**src/rtl/regfile_wb_sched.sv**
```systemverilog
// regfile_wb_sched
// Arbitrates the single regfile write port between the ALU and LSU writeback
// sources and keeps the per-register busy scoreboard used by decode for
// RAW/WAW hazard stalls.
module regfile_wb_sched #(
    parameter int XLEN = 64,
    parameter int AW   = 5
) (
    input  logic                 clk,
    input  logic                 rst_n,
    input  logic                 issue_valid,
    input  logic [AW-1:0]        issue_rs1,
    input  logic [AW-1:0]        issue_rs2,
    input  logic [AW-1:0]        issue_rd,
    input  logic                 issue_wr,
    output logic                 issue_stall,
    input  logic                 alu_valid,
    input  logic [AW-1:0]        alu_rd,
    input  logic [XLEN-1:0]      alu_data,
    output logic                 alu_ready,
    input  logic                 lsu_valid,
    input  logic [AW-1:0]        lsu_rd,
    input  logic [XLEN-1:0]      lsu_data,
    output logic                 lsu_ready,
    output logic                 rd_write,
    output logic [AW-1:0]        rd,
    output logic [XLEN-1:0]      rd_data,
    output logic [(2**AW)-1:0]   busy,
    output logic                 wb_err
);

    localparam int NREG = 2**AW;

    // Round-robin memory: which source won the most recent grant.
    localparam logic [0:0] SRC_ALU = 1'b0;
    localparam logic [0:0] SRC_LSU = 1'b1;

    logic [0:0]      rr_last;
    logic            alu_gnt;
    logic            lsu_gnt;
    logic            any_gnt;
    logic [AW-1:0]   win_rd;
    logic [XLEN-1:0] win_data;
    logic            accept;
    logic [NREG-1:0] busy_set;
    logic [NREG-1:0] busy_clr;
    logic [NREG-1:0] busy_next;

    // Hazard detection looks only at the registered scoreboard (no bypass).
    always_comb begin
        issue_stall = issue_valid &
                      (busy[issue_rs1] | busy[issue_rs2] | (issue_wr & busy[issue_rd]));
        accept      = issue_valid & ~issue_stall;
    end

    // Writeback arbitration: sole requester wins, on conflict the source
    // that did not win last time is granted.
    always_comb begin
        alu_gnt   = alu_valid & (~lsu_valid | (rr_last == SRC_LSU));
        lsu_gnt   = lsu_valid & ~alu_gnt;
        any_gnt   = alu_gnt | lsu_gnt;
        alu_ready = alu_gnt;
        lsu_ready = lsu_gnt;
        win_rd    = lsu_gnt ? lsu_rd   : alu_rd;
        win_data  = lsu_gnt ? lsu_data : alu_data;
    end

    // Scoreboard next state: clear on regfile consume, set on accepted issue;
    // a set on the same edge as a clear of the same register takes priority.
    always_comb begin
        busy_set = '0;
        busy_clr = '0;
        if (rd_write) begin
            busy_clr[rd] = 1'b1;
        end
        if (accept && issue_wr && (issue_rd != '0)) begin
            busy_set[issue_rd] = 1'b1;
        end
        busy_next    = (busy & ~busy_clr) | busy_set;
        busy_next[0] = 1'b0;
    end

    // Registered write port toward the regfile; rd/rd_data hold when idle.
    always_ff @(posedge clk or negedge rst_n) begin
        if (!rst_n) begin
            rd_write <= 1'b0;
            rd       <= '0;
            rd_data  <= '0;
        end else if (any_gnt) begin
            rd_write <= (win_rd != '0);
            rd       <= win_rd;
            rd_data  <= win_data;
        end else begin
            rd_write <= 1'b0;
        end
    end

    // Arbitration history; reset to LSU so the ALU wins the first conflict.
    always_ff @(posedge clk or negedge rst_n) begin
        if (!rst_n) begin
            rr_last <= SRC_LSU;
        end else if (any_gnt) begin
            rr_last <= lsu_gnt ? SRC_LSU : SRC_ALU;
        end
    end

    // Busy scoreboard register.
    always_ff @(posedge clk or negedge rst_n) begin
        if (!rst_n) begin
            busy <= '0;
        end else begin
            busy <= busy_next;
        end
    end

    // Sticky error: a writeback granted to a register nobody marked busy.
    always_ff @(posedge clk or negedge rst_n) begin
        if (!rst_n) begin
            wb_err <= 1'b0;
        end else if (any_gnt && (win_rd != '0) && !busy[win_rd]) begin
            wb_err <= 1'b1;
        end
    end

endmodule

```
**config.mk**
```make
export PLATFORM = ihp-sg13g2
export DESIGN_NAME = regfile_wb_sched
export DESIGN_NICKNAME = d
export VERILOG_FILES = /design/src/rtl/regfile_wb_sched.sv
export SDC_FILE = /design/constraint.sdc
export NUM_CORES = 1
export LEC_CHECK = 0
export BUFFER_PORTS_ARGS = -buffer_cell sg13g2_buf_2
export CORE_MARGIN = 20
export CORE_UTILIZATION = 45
export DETAILED_ROUTE_END_ITERATION = 8
export PLACE_DENSITY = 0.73
export REMOVE_ABC_BUFFERS = 1
export SYNTH_ARGS = -nofsm -noshare
export SYNTH_HDL_FRONTEND = slang
export SYNTH_SLANG_ARGS = --single-unit
```
**constraint.sdc**
```tcl
create_clock -name clk -period 1.89 [get_ports clk]
set_input_delay 0.0945 -clock clk [delete_from_list [all_inputs] [get_ports clk]]
set_output_delay 0.0945 -clock clk [all_outputs]
set_load 0.01 [all_outputs]
```
; ---- After elaboration in Yosys (flattened, before gate mapping)
; Cells that the tools add are included.
[word_totals]
out_inout_bits = 106
reg_bits = 103
inputBits = 159
[classes]
order_cmp = 7
bitwise_logic = 15
n_mux = 18
n_reduce_logical = 9
[ops]
columns = operator, count
row1 = 32-bit two-way mux, 2
row2 = 64-bit two-way mux, 1
row3 = 32-bit AND, 1
row4 = 32-bit inverter, 1
row5 = 32-bit OR, 1
row6 = "5-bit by 6-bit < comparator with 1-bit output, second input constant", 5
row7 = 1-bit binary-select mux with 5-bit select, 4
row8 = 1-bit demux with 5-bit select, 2
row9 = "5-bit by 1-bit greater-or-equal comparator with 1-bit output, second input constant", 2
row10 = 5-bit nonzero test, 2
row11 = 1-bit two-way mux, 8
row12 = 1-bit logical AND, 6
row13 = 1-bit AND, 5
row14 = 5-bit two-way mux, 1
row15 = 1-bit OR, 4
row16 = 1-bit inverter, 3
row17 = 1-bit zero test, 1

; ---- Logic depth before layout (Yosys ltp)
[depth]
ltp_word = 11
ltp_mapped = 11
depth_no_buf = 8

; ---- Worst setup path after synthesis
; No wires, ideal clock.
[synth_path]
kind = reg2reg
start = reg busy[6]
end = reg busy[14]
setup_ns = 0.128
slack_ns = 0.514
period_less_slack_ns = 1.376
arrival_ns = 1.248
required_ns = 1.762
stages_incl_launch_ff = 10
path_cell_list = dfrbpq_1 > mux2_1 > mux2_1 > mux4_1 > a221oi_1 > and3_1 > buf_8 > nand4_1 > buf_4 > o21ai_1
[synth_between]
elab_chain_cells = 11
word_cells_on_any_way = 16
[synth_lines]
columns = item, line_no
row1 = from (decl), 28  ; output logic [(2**AW)-1:0] busy,
row2 = from (signal assigned), 112  ; busy <= busy_next;
row3 = 1-bit binary-select mux with 5-bit select, 52  ; (busy[issue_rs1] | busy[issue_rs2] | (issue_wr & busy[issue_rd]));
row4 = 1-bit two-way mux (implied by the code), 52
row5 = 1-bit OR / 1-bit AND (equally long branches), 52
row6 = 1-bit OR (*), 52
row7 = 1-bit AND (*), 51  ; issue_stall = issue_valid &
row8 = 1-bit inverter (*), 53  ; accept = issue_valid & ~issue_stall;
row9 = 1-bit AND (*), 53
row10 = 1-bit logical AND (*) (2 in a row), 76  ; if (accept && issue_wr && (issue_rd != '0)) begin
row11 = 32-bit two-way mux (*), 76
row12 = 32-bit OR (*), 79  ; busy_next = (busy & ~busy_clr) | busy_set;
row13 = named net busy_next[14], 47  ; logic [NREG-1:0] busy_next;
; The timed path passes the listed nets; every way through them passes the cells marked *. The select of a mux whose other input is x is not followed.
; A chain may end at the register's enable or synchronous reset.

; ---- Worst setup path in the final report
[layout_path]
start = reg rr_last
end = reg rd_data[14]
[layout_between]
elab_chain_cells = 5
word_cells_on_any_way = 6
[layout_lines]
columns = item, line_no
row1 = from (decl), 38  ; logic [0:0] rr_last;
row2 = from (signal assigned), 103  ; rr_last <= lsu_gnt ? SRC_LSU : SRC_ALU;
row3 = 1-bit OR (*), 59  ; alu_gnt = alu_valid & (~lsu_valid | (rr_last == SRC_LSU));
row4 = 1-bit AND (*), 59
row5 = 1-bit inverter, 60  ; lsu_gnt = lsu_valid & ~alu_gnt;
row6 = 1-bit AND, 60
row7 = 64-bit two-way mux / 1-bit OR (equally long branches), "65, 61"
row8 = to (signal assigned), 92  ; rd_data <= win_data;
row9 = to (decl), 27  ; output logic [XLEN-1:0] rd_data,
; Mark *: on every way between the ends. The rest lies on a longest branch, timed or not.

==> impl_metrics.py <==
metrics = {
    "worst_setup_path": {
        "start_kind": "register",
        "cp_data_required_time_ps": 2070,
        "regToRegStartpoint": "rr_last",
        "cp.arrival_ps": 1940,
        "r2r-end": "rd_data[14]",
        "crit_type": "reg2reg",
        "crit_path_end_kind": "register",
        "r2r_cells": 10,
        "crit_path_end": "rd_data[14]",
        "startpoint": "rr_last",
        "worstPathMaxFanout": 8,
        "rrSetupSlack_ps": 130,
    },
    "clocking": {
        "clk_path_buf_depth": 2,
        "path_clk_slew_ps": 30,
        "tritoncts.num_buffers": 17,
        "cts_tree": "done",
        "root_buffer": "buf_8",
        "h-tree-depth": 4,
        "clock-sinks": 103,
        "insertion_delay_ps": 300,
    },
    "pwr": {
        "power_density_nw_per_um2": 494.6,
        "finalPower_mw": 8.096,
        "peakVddDrop_v": 0.003215,
        "power_leakage_nw": 720.1,
    },
    "timing": {
        "period_minus_slack_ps": 1764,
        "drv_fanout": 1,
        "rsz0062_at_grt": "false",
        "fin_skew_ps": 3.896,
        "hold_viol_final": 0,
        "setup_viol": 0,
        "worst_slew_pin_slew_ps": 370.5,
        "fmax_ghz": 0.5667,
        "fin_ws_ps": 125.5,
        "slew_headroom_pct": 85.22,
        "slew_viol_final": 0,
        "post-route-period-util_pct": 93.36,
        "hold_ws_ps": 9.635,
    },
    "floorplan": {
        "rows": 42,
        "die_width_um": 201.8,
        "die-area_um2": 40710,
        "core_area_um2": 25600,
        "pin_count": 265,
        "initial_core_util_pct": 45.99,
        "die_h_um": 201.8,
        "taps": 0,
    },
    "outcome": {
        "status": "complete, but fails checks",
        "failed_checks": "fanout limit",
    },
    "cells_and_area": {
        "diodes": 0,
        "multi_input_area_um2": 5565,
        "seq_area_um2": 5046,
        "stdcell_count": 1152,
        "fin_nets": 1304,
        "areaGrowthSynthToFinish_pct": 39.01,
        "final_cell_mix": "269 x buf_2, 204 x o21ai_1, 103 x dfrbpq_1, 92 x dlygate4sd3_1",
        "nFillCells": 1238,
        "layout_commonest_cell": "buf_2",
        "fin_area_um2": 16370,
        "drive_gt1_share_pct": 25.69,
    },
    "routing": {
        "drt-initial-drc-count": 651,
        "final_antenna_net_count": 0,
        "vias_per_cell": 6.525,
        "finalWirelength_um": 38260,
        "firstDrtPassIters": 5,
        "routedWlPerCell_um": 33.21,
        "vias": 7517,
        "drc_errors": 0,
    },
    "place": {
        "dp.cells": 1033,
        "place_worst_setup_slack_ps": 96.70,
        "place_area_um2": 14060,
        "port_buffers": 263,
        "gp_congestion": 0.6560,
        "dp.final_hpwl_um": 28580,
    },
    "global_routing": {
        "grt_overflow": 0,
        "grt_max_degree": 17,
        "grt_pass1_vias": 7288,
        "grt_antenna_before_repair": 0,
        "grt_pass1_wl_um": 55720,
        "grt_use_total_pct": 11.97,
    },
    "logic_synthesis": {
        "ys_types": 36,
        "ys_ff_latch": 103,
        "syn_area_um2": 11780,
        "ys_seq_area_share_pct": 42.86,
        "synthCells": 752,
        "avgSynthCellArea_um2": 15.66,
        "ys_warn_count": 1,
    },
    "hold_path": {
        "holdCritPathClass": "in2reg",
    },
    "run": {
        "maxCapViolations": 0,
    },
}
critical path: stages, from the launching register on:
cell           delay, ps
dfrbpq_1             190
nand2b_2             110
nand2_2              140
inv_4                 70
buf_2                130
buf_1                180
buf_2                170
buf_1                130
a22oi_1               90
o21ai_1               60
dlygate4sd3_1        380
state kept, by name, indices dropped and copies added, names as in the netlist:
register  flops
rd_data      64
rd            5
busy         31
rd_write      1
wb_err        1
rr_last       1
area by class of cell:
type	count	share of cell area (%)
Timing Repair Buffer	443	27.72
Clock inverter	9	0.2993
Clock buffer	17	4.578
Tie cell	1	0.04434
Multi-Input combinational cell	504	33.99
Sequential cell	103	30.82
Inverter	75	2.538
synth_stat cells (all sizes together):
cell | number | area [um^2]
or4 | 1 | 14.52
dfrbpq | 103 | 5046
o21ai | 204 | 1851
tielo | 1 | 7.258
nor2b | 19 | 183.3
or2 | 2 | 18.14
nor4 | 4 | 43.55
nand2 | 82 | 598.8
nand2b | 12 | 119.8
nand3 | 8 | 72.58
or3 | 2 | 25.40
a22oi | 69 | 748.6
and2 | 9 | 83.46
a21oi | 8 | 72.58
nand3b | 7 | 88.91
nor2 | 10 | 76.20
nor3 | 2 | 18.14
mux2 | 21 | 381.0
nand4 | 7 | 76.20
inv | 75 | 415.5
and3 | 4 | 50.80
a221oi | 6 | 87.09
a21o | 3 | 38.10
mux4 | 24 | 914.5
buf | 69 | 742.1
cell families (layout without fill, tap and decap cells):
kind of cell | Yosys count | in the layout | synth area share (%)
multiplexers | 45 | 45 | 11.00
other | 1 | 1 | 0.06165
buffers and inverters | 144 | 544 | 9.833
AND/OR/NAND/NOR | 169 | 169 | 12.48
AO/OA/AOI/OAI | 290 | 290 | 23.76
flip-flops | 103 | 103 | 42.86
power breakdown:
part           switching (mW)  internal (mW)  total, mW
clock network           0.649           1.28       1.93
registers               0.499           3.60       4.09
logic                   0.990           1.08       2.07
metal layers:
metal,global-route usage (%),routed length (um)
Metal2,29.76,18590
Metal3,18.28,16660
Metal4,1.270,2965
Metal5,0,43
how the worst min path moves through the flow:
stage / start / endpoint / slack [ps] / cells past startpoint
2_1_floorplan: rst_n / busy[10] / 190 / 0
3_3_place_gp: rst_n / rd_data[52] / 280 / 1
3_5_place_dp: rst_n / rd_data[52] / 280 / 1
4_1_cts: lsu_data[55] / rd_data[55] / 0.05 / 3
5_1_grt: alu_data[17] / rd_data[17] / 0.4 / 3
6_report: lsu_data[47] / rd_data[47] / 10 / 3
timing repair:
action                                  4_1_cts  5_1_grt
setup buffers                                 0        1
gates resized for setup                       0        2
endpoints found under the setup margin        0        7
hold endpoints to repair                     56        4
hold buffers                                 88        4
through the flow:
step | setup TNS, ps | util [%]
global placement | 0 | 54.90
floorplan | -823.2 | -
CTS | 0 | 63.63
global route | 0 | 63.93
finish | 0 | 63.93
detailed placement | 0 | 54.90
Power figures use the tool's default switching activity.
